File: config.mk
export PLATFORM = asap7
export DESIGN_NAME = sha1_wb_stream
export DESIGN_NICKNAME = d
export VERILOG_FILES = /design/src/rtl/sha1_wb_stream.sv
export SDC_FILE = /design/constraint.sdc
export NUM_CORES = 2
export LEC_CHECK = 0
export ABC_AREA = 1
export BUFFER_PORTS_ARGS = -buffer_cell BUFx4_ASAP7_75t_R
export CORE_MARGIN = 3
export CORE_UTILIZATION = 45
export CORNER = BC
export DETAILED_ROUTE_END_ITERATION = 10
export PLACE_DENSITY = 0.61
export SLEW_MARGIN = 20
export SYNTH_ARGS = -nofsm -noshare
export SYNTH_HDL_FRONTEND = slang
export SYNTH_SLANG_ARGS = --single-unit
File: constraint.sdc
# times in ps, capacitances in fF
create_clock -name wb_clk_i -period 720 [get_ports wb_clk_i]
set_clock_uncertainty 20 [all_clocks]
set_input_delay 36 -clock wb_clk_i [delete_from_list [all_inputs] [get_ports wb_clk_i]]
set_output_delay 36 -clock wb_clk_i [all_outputs]
set_load 0.5 [all_outputs]
File: src/rtl/sha1_wb_stream.sv
`default_nettype none
// ============================================================================
// Module   : sha1_wb_stream
// Brief    : Wishbone SHA-1 engine; FIFO-fed message words, chained multi-block
// Revision : 1.0
// ============================================================================
module sha1_wb_stream #(
    parameter logic [31:0] BASE_ADDRESS = 32'h3000_0040,
    parameter int          FIFO_DEPTH   = 32,
    parameter int          FIFO_AW      = 5
) (
    input  logic        wb_clk_i,
    input  logic        wb_rst_n,
    input  logic        wbs_stb_i,
    input  logic        wbs_cyc_i,
    input  logic        wbs_we_i,
    input  logic [3:0]  wbs_sel_i,
    input  logic [31:0] wbs_dat_i,
    input  logic [31:0] wbs_adr_i,
    output logic        wbs_ack_o,
    output logic [31:0] wbs_dat_o,
    output logic        irq,
    output logic        busy
);

    typedef enum logic [1:0] {
        ST_IDLE   = 2'd0,
        ST_LOAD   = 2'd1,
        ST_ROUND  = 2'd2,
        ST_UPDATE = 2'd3
    } state_t;

    localparam logic [31:0]        ID_VALUE   = 32'h5348_4131;
    localparam logic [31:0]        BUSY_VALUE = 32'hFFFF_FFF0;
    localparam logic [FIFO_AW:0]   LVL_ONE    = (FIFO_AW+1)'(1);
    localparam logic [FIFO_AW:0]   LVL_BLOCK  = (FIFO_AW+1)'(16);
    localparam logic [FIFO_AW:0]   LVL_FULL   = (FIFO_AW+1)'(FIFO_DEPTH);
    localparam logic [FIFO_AW-1:0] PTR_ONE    = FIFO_AW'(1);
    localparam logic [4:0][31:0]   IV         = {32'hC3D2_E1F0, 32'h1032_5476,
                                                 32'h98BA_DCFE, 32'hEFCD_AB89,
                                                 32'h6745_2301};
    localparam logic [5:0] OFF_ID     = 6'h00;
    localparam logic [5:0] OFF_CTRL   = 6'h04;
    localparam logic [5:0] OFF_STATUS = 6'h08;
    localparam logic [5:0] OFF_MSG    = 6'h0C;
    localparam logic [5:0] OFF_IRQCLR = 6'h24;

    state_t               state_q, state_d;
    logic                 ack_q, ack_d;
    logic [31:0]          dat_o_q, dat_o_d;
    logic                 wr_pend_q, wr_pend_d;
    logic [5:0]           wr_off_q, wr_off_d;
    logic [31:0]          wr_dat_q, wr_dat_d;
    logic                 irq_en_q, irq_en_d;
    logic                 done_q, done_d;
    logic                 ovf_q, ovf_d;
    logic                 err_q, err_d;
    logic [31:0]          fifo_q [FIFO_DEPTH];
    logic [31:0]          fifo_d [FIFO_DEPTH];
    logic [FIFO_AW-1:0]   wr_ptr_q, wr_ptr_d;
    logic [FIFO_AW-1:0]   rd_ptr_q, rd_ptr_d;
    logic [FIFO_AW:0]     level_q, level_d;
    logic [31:0]          w_q [16];
    logic [31:0]          w_d [16];
    logic [4:0][31:0]     h_q, h_d;
    logic [31:0]          a_q, b_q, c_q, d_q, e_q;
    logic [31:0]          a_d, b_d, c_d, d_d, e_d;
    logic [6:0]           cnt_q, cnt_d;

    logic [31:0] off;
    logic        in_range, acc, is_busy, full, empty, push, pop, push_ok;
    logic [31:0] status, rd_data;
    logic [3:0]  j0, j2, j8, j13;
    logic [31:0] w_mix, w_t, f, k, temp;

    assign off      = wbs_adr_i - BASE_ADDRESS;
    assign in_range = (off <= 32'h24) && (off[1:0] == 2'b00);
    assign acc      = wbs_stb_i && wbs_cyc_i && !ack_q && in_range;
    assign is_busy  = (state_q != ST_IDLE);
    assign full     = (level_q == LVL_FULL);
    assign empty    = (level_q == '0);
    assign status   = {9'b0, (state_q == ST_ROUND) ? cnt_q : 7'd0, 8'(level_q),
                       2'b0, err_q, ovf_q, empty, full, done_q, is_busy};

    always_comb begin
        rd_data = '0;
        case (off[5:0])
            OFF_ID:     rd_data = ID_VALUE;
            OFF_CTRL:   rd_data = {31'b0, irq_en_q};
            OFF_STATUS: rd_data = status;
            6'h10:      rd_data = is_busy ? BUSY_VALUE : h_q[0];
            6'h14:      rd_data = is_busy ? BUSY_VALUE : h_q[1];
            6'h18:      rd_data = is_busy ? BUSY_VALUE : h_q[2];
            6'h1C:      rd_data = is_busy ? BUSY_VALUE : h_q[3];
            6'h20:      rd_data = is_busy ? BUSY_VALUE : h_q[4];
            default:    rd_data = '0;
        endcase
    end

    // Rolling schedule: slot j holds W[t-16]; t-3, t-8, t-14 map to j+13, j+8, j+2.
    always_comb begin
        j0    = cnt_q[3:0];
        j2    = j0 + 4'd2;
        j8    = j0 + 4'd8;
        j13   = j0 + 4'd13;
        w_mix = w_q[j13] ^ w_q[j8] ^ w_q[j2] ^ w_q[j0];
        w_t   = (cnt_q < 7'd16) ? w_q[j0] : {w_mix[30:0], w_mix[31]};
        if (cnt_q < 7'd20) begin
            f = (b_q & c_q) | (~b_q & d_q);
            k = 32'h5A82_7999;
        end else if (cnt_q < 7'd40) begin
            f = b_q ^ c_q ^ d_q;
            k = 32'h6ED9_EBA1;
        end else if (cnt_q < 7'd60) begin
            f = (b_q & c_q) | (b_q & d_q) | (c_q & d_q);
            k = 32'h8F1B_BCDC;
        end else begin
            f = b_q ^ c_q ^ d_q;
            k = 32'hCA62_C1D6;
        end
        temp = {a_q[26:0], a_q[31:27]} + f + e_q + k + w_t;
    end

    always_comb begin
        state_d   = state_q;
        ack_d     = acc;
        dat_o_d   = (acc && !wbs_we_i) ? rd_data : 32'h0;
        wr_pend_d = acc && wbs_we_i && (wbs_sel_i == 4'hF);
        wr_off_d  = acc ? off[5:0] : wr_off_q;
        wr_dat_d  = acc ? wbs_dat_i : wr_dat_q;
        irq_en_d  = irq_en_q;
        done_d    = done_q;
        ovf_d     = ovf_q;
        err_d     = err_q;
        fifo_d    = fifo_q;
        wr_ptr_d  = wr_ptr_q;
        rd_ptr_d  = rd_ptr_q;
        level_d   = level_q;
        w_d       = w_q;
        h_d       = h_q;
        a_d = a_q; b_d = b_q; c_d = c_q; d_d = d_q; e_d = e_q;
        cnt_d     = cnt_q;

        // Writes are applied in the ack cycle, one clock after acceptance.
        push    = wr_pend_q && (wr_off_q == OFF_MSG);
        pop     = (state_q == ST_LOAD);
        push_ok = push && (!full || pop);
        if (push && !push_ok)
            ovf_d = 1'b1;
        if (push_ok) begin
            fifo_d[wr_ptr_q] = wr_dat_q;
            wr_ptr_d         = wr_ptr_q + PTR_ONE;
        end
        if (push_ok && !pop)
            level_d = level_q + LVL_ONE;
        else if (!push_ok && pop)
            level_d = level_q - LVL_ONE;

        case (state_q)
            ST_LOAD: begin
                w_d[cnt_q[3:0]] = fifo_q[rd_ptr_q];
                rd_ptr_d        = rd_ptr_q + PTR_ONE;
                if (cnt_q == 7'd0) begin
                    a_d = h_q[0]; b_d = h_q[1]; c_d = h_q[2]; d_d = h_q[3]; e_d = h_q[4];
                end
                if (cnt_q == 7'd15) begin
                    cnt_d   = 7'd0;
                    state_d = ST_ROUND;
                end else begin
                    cnt_d = cnt_q + 7'd1;
                end
            end
            ST_ROUND: begin
                w_d[j0] = w_t;
                e_d = d_q;
                d_d = c_q;
                c_d = {b_q[1:0], b_q[31:2]};
                b_d = a_q;
                a_d = temp;
                if (cnt_q == 7'd79) begin
                    cnt_d   = 7'd0;
                    state_d = ST_UPDATE;
                end else begin
                    cnt_d = cnt_q + 7'd1;
                end
            end
            ST_UPDATE: begin
                h_d[0]  = h_q[0] + a_q;
                h_d[1]  = h_q[1] + b_q;
                h_d[2]  = h_q[2] + c_q;
                h_d[3]  = h_q[3] + d_q;
                h_d[4]  = h_q[4] + e_q;
                done_d  = 1'b1;
                state_d = ST_IDLE;
            end
            default: ;
        endcase

        if (wr_pend_q && (wr_off_q == OFF_IRQCLR)) begin
            done_d = 1'b0;
            ovf_d  = 1'b0;
            err_d  = 1'b0;
        end

        if (wr_pend_q && (wr_off_q == OFF_CTRL)) begin
            if (wr_dat_q[2]) begin
                state_d  = ST_IDLE;
                irq_en_d = 1'b0;
                done_d   = 1'b0;
                ovf_d    = 1'b0;
                err_d    = 1'b0;
                wr_ptr_d = '0;
                rd_ptr_d = '0;
                level_d  = '0;
                h_d      = IV;
                cnt_d    = 7'd0;
            end else begin
                irq_en_d = wr_dat_q[3];
                if (wr_dat_q[0] || wr_dat_q[1]) begin
                    if (is_busy || (level_q < LVL_BLOCK)) begin
                        err_d = 1'b1;
                    end else begin
                        state_d = ST_LOAD;
                        cnt_d   = 7'd0;
                        done_d  = 1'b0;
                        if (wr_dat_q[0])
                            h_d = IV;
                    end
                end
            end
        end
    end

    always_ff @(posedge wb_clk_i or negedge wb_rst_n) begin
        if (!wb_rst_n) begin
            state_q   <= ST_IDLE;
            ack_q     <= 1'b0;
            dat_o_q   <= '0;
            wr_pend_q <= 1'b0;
            wr_off_q  <= '0;
            wr_dat_q  <= '0;
            irq_en_q  <= 1'b0;
            done_q    <= 1'b0;
            ovf_q     <= 1'b0;
            err_q     <= 1'b0;
            for (int i = 0; i < FIFO_DEPTH; i++) fifo_q[i] <= '0;
            wr_ptr_q  <= '0;
            rd_ptr_q  <= '0;
            level_q   <= '0;
            for (int i = 0; i < 16; i++) w_q[i] <= '0;
            h_q       <= IV;
            a_q <= '0; b_q <= '0; c_q <= '0; d_q <= '0; e_q <= '0;
            cnt_q     <= '0;
        end else begin
            state_q   <= state_d;
            ack_q     <= ack_d;
            dat_o_q   <= dat_o_d;
            wr_pend_q <= wr_pend_d;
            wr_off_q  <= wr_off_d;
            wr_dat_q  <= wr_dat_d;
            irq_en_q  <= irq_en_d;
            done_q    <= done_d;
            ovf_q     <= ovf_d;
            err_q     <= err_d;
            fifo_q    <= fifo_d;
            wr_ptr_q  <= wr_ptr_d;
            rd_ptr_q  <= rd_ptr_d;
            level_q   <= level_d;
            w_q       <= w_d;
            h_q       <= h_d;
            a_q <= a_d; b_q <= b_d; c_q <= c_d; d_q <= d_d; e_q <= e_d;
            cnt_q     <= cnt_d;
        end
    end

    assign wbs_ack_o = ack_q;
    assign wbs_dat_o = dat_o_q;
    assign irq       = done_q && irq_en_q;
    assign busy      = is_busy;

endmodule
`default_nettype wire
Word-level counts from Yosys, hierarchy flattened
Index checks and enable logic that the tools add are counted.
Storage, ports and cells
  bits in registers: 1957
  bits of input ports: 73
  output and inout port bits: 35
  logic and storage cells: 267
Operators by class
  add/subtract/negate cells: 18
  $lt $le $gt $ge: 14
  eq/ne operators: 18
  multiplexer cells: 94
  bitwise gates (word level): 19
  reduce and logical (&&, ||, !) cells: 32
Operator list (number)
  bitwise mux 1024 bit: 1
  bitwise mux 512 bit: 2
  case mux 512 bit (2 select lines): 1
  2-to-1 mux 160 bit: 6
  2-to-1 mux 32 bit: 29
  binary-select mux 32 bit (select 4 bit): 4
  case mux 32 bit (2 select lines): 5
  adder 32 bit: 9
  case mux 32 bit (8 select lines): 1
  binary-select mux 32 bit (select 5 bit): 1
  demux 32 bit (select 5 bit): 1
  bitwise XOR 32 bit: 5
  AND 32 bit: 4
  demux 32 bit (select 4 bit): 1
  OR 32 bit: 3
  2-to-1 mux 7 bit: 7
  <= comparator 32 x 6 -> 1 bit (second input constant): 1
  NOT 32 bit: 1
  subtractor 32 x 30 -> 32 bit (second input constant): 1
  2-to-1 mux 31 bit: 1
  2-to-1 mux 5 bit: 6
  == test 6 x 5 -> 1 bit (second input constant): 4
  2-to-1 mux 6 bit: 4
  greater-or-equal comparator 5 bit (second input constant): 4
  35 further kinds: 93

Depth between registers and ports, before layout
  word-level depth: 11
  gate-level depth with buffers: 32
  depth with buffers taken out: 29

Least setup slack after synthesis
OpenSTA, ideal clock, no wires.
  kind: register -> register
  from: reg cnt_q[2]
  to: reg a_q[29]
  setup time: 15.0 ps
  data arrival time: 619.5 ps
  path slack: 65.4 ps
  cell stages (with the launch flop): 28
  buffers on the path: 3
  period minus slack after synthesis: 654.6 ps
  cells stage by stage: DFFASRHQNx1 INVx2 NOR2x1 BUFx3 BUFx3 BUFx3 AO221x1 NOR2x1 AO21x1 XOR2x2 NOR2x1 NOR2x1 AOI21x1 INVx1 FAx1 FAx1 FAx1 XNOR2x2 AND2x2 AO221x1 AO21x1 AND3x1 AND3x1 OAI21x1 NAND2x1 XOR2x2 NOR2x1 OAI21x1
Between the ends
  longest elaborated chain between the ends: 11
  elaborated cells on any way between the ends: 41
RTL lines
  from (decl): RTL line 68  | logic [6:0] cnt_q, cnt_d;
  from (signal assigned): RTL line 272  | cnt_q <= cnt_d;
  parallel branches: the longest is 11 deep, another holds adder 32 bit
  to (signal assigned): RTL line 252  | a_q <= '0; b_q <= '0; c_q <= '0; d_q <= '0; e_q <= '0;
  to (signal assigned): RTL line 271  | a_q <= a_d; b_q <= b_d; c_q <= c_d; d_q <= d_d; e_q <= e_d;
  to (decl): RTL line 66  | logic [31:0] a_q, b_q, c_q, d_q, e_q;
Parallel ways; which one is timed is not known. The select of a mux whose other input is x is not followed.
A chain may end at the register's enable or synchronous reset.

Final worst setup path
  from: reg cnt_q[0]
  to: reg a_q[26]
The elaborated chain is that of the path after synthesis.

==> impl_results.rst <==
.. list-table::
   :header-rows: 1

   * - Metric
     - Value
   * - Internal power of the cells
     - 4.67 mW
   * - Overflow left after global routing
     - 0
   * - Flip-flop and latch count after synthesis
     - 1957
   * - Ratio of routed vias to standard cells
     - 8.34
   * - Starting utilization of the core area
     - 45.3%
   * - Number of hold-slack violations in the final timing report
     - 0
   * - Cell area after synthesis
     - 1800 um^2
   * - Setup crit start
     - cnt_q[0]$_DFF_PN0_
   * - Syn avg cell area
     - 0.135 um^2
   * - Required time of the critical path
     - 785 ps
   * - Net count, final
     - 15400
   * - Core area
     - 3970 um^2
   * - Main synth FF type
     - DFFASRHQNx1_ASAP7_75t_R
   * - Floorplan die width
     - 69.2 um
   * - Net switching power figure
     - 1.76 mW
   * - Synth area leaders
     - DFFASRHQNx1_ASAP7_75t_R, AO21x1_ASAP7_75t_R, NOR2x1_ASAP7_75t_R, BUFx2_ASAP7_75t_R, AOI21x1_ASAP7_75t_R
   * - H-tree lvl count
     - 3
   * - Net switching fraction of the power
     - 27.4%
   * - PortBufs
     - 107
   * - Period utilisation layout
     - 104%
   * - Post-route worst setup slack
     - -27.1 ps
   * - Number of antenna-violating nets in the routed design
     - 0
   * - Unique masters post-synth
     - 49
   * - Bufs on Longest Clock Path
     - 4
   * - Maximum clock frequency
     - 1340 MHz
   * - Part of the power in combinational logic
     - 3.9%
   * - PD cells
     - 3270 nW/um^2
   * - Detailed Route WL
     - 51300 um
   * - Outcome
     - complete, but fails checks
   * - Violations in the final reports
     - negative setup slack
   * - Number of CTS-inserted buffers
     - 111
   * - Largest net degree at the start of global routing
     - 120
   * - Largest area contributor in the netlist
     - DFFASRHQNx1_ASAP7_75t_R
   * - TritonCTS clock tree
     - done
   * - Depth of the worst register-to-register path
     - 27
   * - CTS Root Cell
     - BUFx16f_ASAP7_75t_R
   * - Power consumption
     - 6.43 mW
   * - Global-route wire length before repair
     - 73000 um
   * - Cell count after synthesis
     - 13300
   * - Wire per inst
     - 3.22 um
   * - Storage element area
     - 742 um^2
   * - Source-to-sink clock delay at the later pin of the worst-skew pair
     - 117 ps
   * - # fillers
     - 20600
   * - GPL Wtd Cong
     - 0.602
   * - WL M4
     - 5550 um
   * - Routed M3 length
     - 26200 um
   * - DRC violation total after the first TritonRoute iteration
     - 3457
   * - Async S/R FF share, synth
     - 100%
   * - Placed wire-length estimate after detailed placement
     - 32900 um
   * - Tightest Pin Transition
     - 314 ps
   * - Routed vias
     - 133000
   * - Multi-input logic area
     - 920 um^2
   * - Number of global-route vias before repair
     - 113000
   * - Hold Path Stages
     - 1
   * - Final design instance area without fill
     - 1970 um^2
   * - Type of the worst setup path
     - reg2reg
   * - Class of the tightest hold or removal check
     - reg2reg
   * - N_diodes
     - 0
   * - Count of TritonRoute iterations in the first routing pass
     - 6
   * - Setup repair after global routing missed its margin
     - yes
   * - Portion of total power attributed to the clock network
     - 61.6%
   * - Leakage
     - 1130 nW
   * - Post-route M2 wirelength
     - 18400 um
   * - Number of clock sinks
     - 1957
   * - Max VDD drop
     - 2.86 mV
   * - GRT Util Overall
     - 12.2%
   * - Setup violation total in the final timing report
     - 18
   * - Total of max-cap violations
     - 0
   * - Y dimension of the die
     - 69.2 um
   * - Placed instance area
     - 1870 um^2
   * - Minimum period implied by the final worst setup slack
     - 747 ps
   * - Register-to-register setup slack
     - -27 ps
   * - Crit. End Element
     - register
   * - Worst hold endpoint
     - fifo_q[974]$_DFFE_PN0P_
   * - Biggest fanout along the worst timing path
     - 105
   * - Part of the Yosys area used for sequential elements
     - 41.2%
   * - Sequential power share
     - 34.5%
   * - Syn. warnings
     - 1
   * - Share of cells above drive strength 1
     - 18.1%
   * - Relative max-transition margin
     - 1.85%
   * - Site Rows
     - 233
   * - Hold Path Origin
     - fifo_q[974]$_DFFE_PN0P_
   * - Clock transition at the registers of the reported paths
     - 14 ps
   * - Endpoint arrival time on the critical path
     - 812 ps
   * - Startpoint types
     - register
   * - Reg2reg end
     - a_q[26]$_DFFE_PN0P_
   * - I/O pin count
     - 108
   * - Synthesis-to-layout area growth
     - 9.44%
   * - Detailed-route DRC error count
     - 0
   * - Die footprint
     - 4790 um^2
   * - Final Max Slew Viols
     - 0
   * - Area share of the leading cell type in the synthesized netlist
     - 41.2%
   * - Source of the worst register-to-register timing path
     - cnt_q[0]$_DFF_PN0_
## sequential cells by signal (all words and copies together) (netlist names), 7 cells and up
name,cells
fifo_q,1024
w_q,512
h_q,160
a_q,32
b_q,32
c_q,32
d_q,32
e_q,32
wbs_dat_o,32
wr_dat_q,32
cnt_q,7
## power by group through the flow
stage	logic, mW	registers [mW]	clock network (mW)
detailed placement	0.209	2.28	0
global placement	0.209	2.28	0
global route	0.268	2.22	4.09
finish	0.250	2.22	3.96
CTS	0.239	2.22	3.98
floorplan	0.0989	2.28	0
## placed cells by master (no fill, tap or decap), types with 86 or more instances in the layout
cell                        n
XNOR2x2_ASAP7_75t_R        86
AOI221x1_ASAP7_75t_R      120
BUFx24_ASAP7_75t_R        105
AND2x2_ASAP7_75t_R        427
AO21x1_ASAP7_75t_R       3008
INVx1_ASAP7_75t_R        1211
OAI21x1_ASAP7_75t_R       326
BUFx2_ASAP7_75t_R         379
OA211x2_ASAP7_75t_R       100
NAND2x1_ASAP7_75t_R       633
NOR2x1_ASAP7_75t_R       1708
BUFx6f_ASAP7_75t_R        108
FAx1_ASAP7_75t_R          129
BUFx4_ASAP7_75t_R         113
AND3x1_ASAP7_75t_R        179
XOR2x2_ASAP7_75t_R        304
TIEHIx1_ASAP7_75t_R      1957
DFFASRHQNx1_ASAP7_75t_R  1957
AO221x1_ASAP7_75t_R       112
AOI21x1_ASAP7_75t_R       565
AO22x1_ASAP7_75t_R        257
BUFx3_ASAP7_75t_R         244
OA21x2_ASAP7_75t_R        602
AO32x1_ASAP7_75t_R        123
## cells in the mapped netlist (4+ instances only)
master and count:
OR5x1_ASAP7_75t_R 8, BUFx4_ASAP7_75t_R 5, XOR2x1_ASAP7_75t_R 4, AND4x1_ASAP7_75t_R 17
XOR2x2_ASAP7_75t_R 304, OA211x2_ASAP7_75t_R 100, NAND2x1_ASAP7_75t_R 640, AOI21x1_ASAP7_75t_R 565
OAI22x1_ASAP7_75t_R 31, AO22x1_ASAP7_75t_R 262, AOI221x1_ASAP7_75t_R 120, AND3x1_ASAP7_75t_R 207
BUFx2_ASAP7_75t_R 997, AOI211x1_ASAP7_75t_R 6, BUFx6f_ASAP7_75t_R 15, OR3x1_ASAP7_75t_R 5
AO221x1_ASAP7_75t_R 113, DFFASRHQNx1_ASAP7_75t_R 1957, MAJx2_ASAP7_75t_R 25, FAx1_ASAP7_75t_R 129
AND5x1_ASAP7_75t_R 50, AO21x1_ASAP7_75t_R 3015, BUFx4f_ASAP7_75t_R 12, OA22x2_ASAP7_75t_R 12
INVx2_ASAP7_75t_R 7, XNOR2x1_ASAP7_75t_R 9, OR2x2_ASAP7_75t_R 41, BUFx5_ASAP7_75t_R 8
AO32x1_ASAP7_75t_R 124, BUFx3_ASAP7_75t_R 88, XNOR2x2_ASAP7_75t_R 86, NAND3x1_ASAP7_75t_R 22
NOR2x1_ASAP7_75t_R 1718, OA21x2_ASAP7_75t_R 602, AND2x2_ASAP7_75t_R 430, AOI22x1_ASAP7_75t_R 30
OAI21x1_ASAP7_75t_R 326, INVx1_ASAP7_75t_R 1222, NOR3x1_ASAP7_75t_R 4, OR4x1_ASAP7_75t_R 10
## worst max-delay path by stage
stage / to / slack, ps
after floorplan: a_q[29]$_DFFE_PN0P_ / 65
after global placement: a_q[27]$_DFFE_PN0P_ / 4
after detailed placement: a_q[29]$_DFFE_PN0P_ / 4
after CTS: a_q[29]$_DFFE_PN0P_ / 3
after global routing: a_q[26]$_DFFE_PN0P_ / -35
final: a_q[26]$_DFFE_PN0P_ / -27
## worst max-delay path: stages, from the launching register on
cell and delay [ps]:
DFFASRHQNx1_ASAP7_75t_R 55, BUFx3_ASAP7_75t_R 19, BUFx3_ASAP7_75t_R 13, NOR2x2_ASAP7_75t_R 11, BUFx12f_ASAP7_75t_R 21, BUFx6f_ASAP7_75t_R 41, AO22x1_ASAP7_75t_R 20, AO221x1_ASAP7_75t_R 21
AO21x1_ASAP7_75t_R 17, AOI21x1_ASAP7_75t_R 9, XOR2x2_ASAP7_75t_R 22, XOR2x1_ASAP7_75t_R 21, AOI21x1_ASAP7_75t_R 25, FAx1_ASAP7_75t_R 37, INVx1_ASAP7_75t_R 14, FAx1_ASAP7_75t_R 51
FAx1_ASAP7_75t_R 50, BUFx3_ASAP7_75t_R 19, XOR2x2_ASAP7_75t_R 23, AO21x1_ASAP7_75t_R 18, AO21x1_ASAP7_75t_R 20, AO21x1_ASAP7_75t_R 18, AO221x1_ASAP7_75t_R 20, AO21x1_ASAP7_75t_R 20
AO21x1_ASAP7_75t_R 18, XNOR2x2_ASAP7_75t_R 18, AO21x1_ASAP7_75t_R 17, OAI21x1_ASAP7_75t_R 6
## kinds of logic (layout without fill, tap and decap cells)
group	Yosys count	count (layout)	share of synthesized area [%]
flops	1957	1957	41.2
compound gates	5310	5310	30.2
fa+ha+maj	154	154	1.65
buf+inv	2356	2299	7.76
simple gates	3157	3157	15.6
other cells	1	1957	0.00243
xor+xnor	403	403	3.60
## stage by stage
stage | setup WS [ps] | hold WS, ps | setup TNS [ps] | cells | util, %
2_1_floorplan | 65.4 | -9.79 | 0 | 15300 | -
3_3_place_gp | 3.55 | 17.9 | 0 | 15300 | 47.0
3_5_place_dp | 3.91 | 18.1 | 0 | 15300 | 47.0
4_1_cts | 3.28 | 0.143 | 0 | 15900 | 49.2
5_1_grt | -34.6 | 15.6 | -422 | 15900 | 49.5
6_report | -27.1 | 18.1 | -232 | 15900 | 49.5
## layout make-up
class	instances	area share, %
clock buffer	166	2.91
clock inverter	31	0.166
inverter	1230	2.76
multi-input combinational	9024	46.7
sequential	1957	37.7
tap	701	1.04
tie	1957	4.35
timing repair buffer	871	4.38
timing repair inverter	1	0.00444
## repair_timing
| item | in CTS | in global routing |
|---|---|---|
| endpoints found under the setup margin | 7 | 14 |
| hold buffers | 366 | 0 |
| setup buffers | 4 | 44 |
| cloned | 0 | 13 |
| pin swaps | 10 | 58 |
| endpoints found under the hold margin | 673 | 0 |
## routing by layer
| metal | vias to the layer above | GRT usage, % | share of wire [%] |
|---|---|---|---|
| M3 | 8738 | 26.3 | 51 |
| M2 | 77600 | 28.6 | 36 |
| M7 | - | 0 | 0 |
| M6 | 0 | 0.0777 | 0.070 |
| M4 | 564 | 2.52 | 11 |
| M1 | 46100 | - | - |
| M5 | 10 | 1.78 | 2.2 |
(Power assumes the default switching activity.)
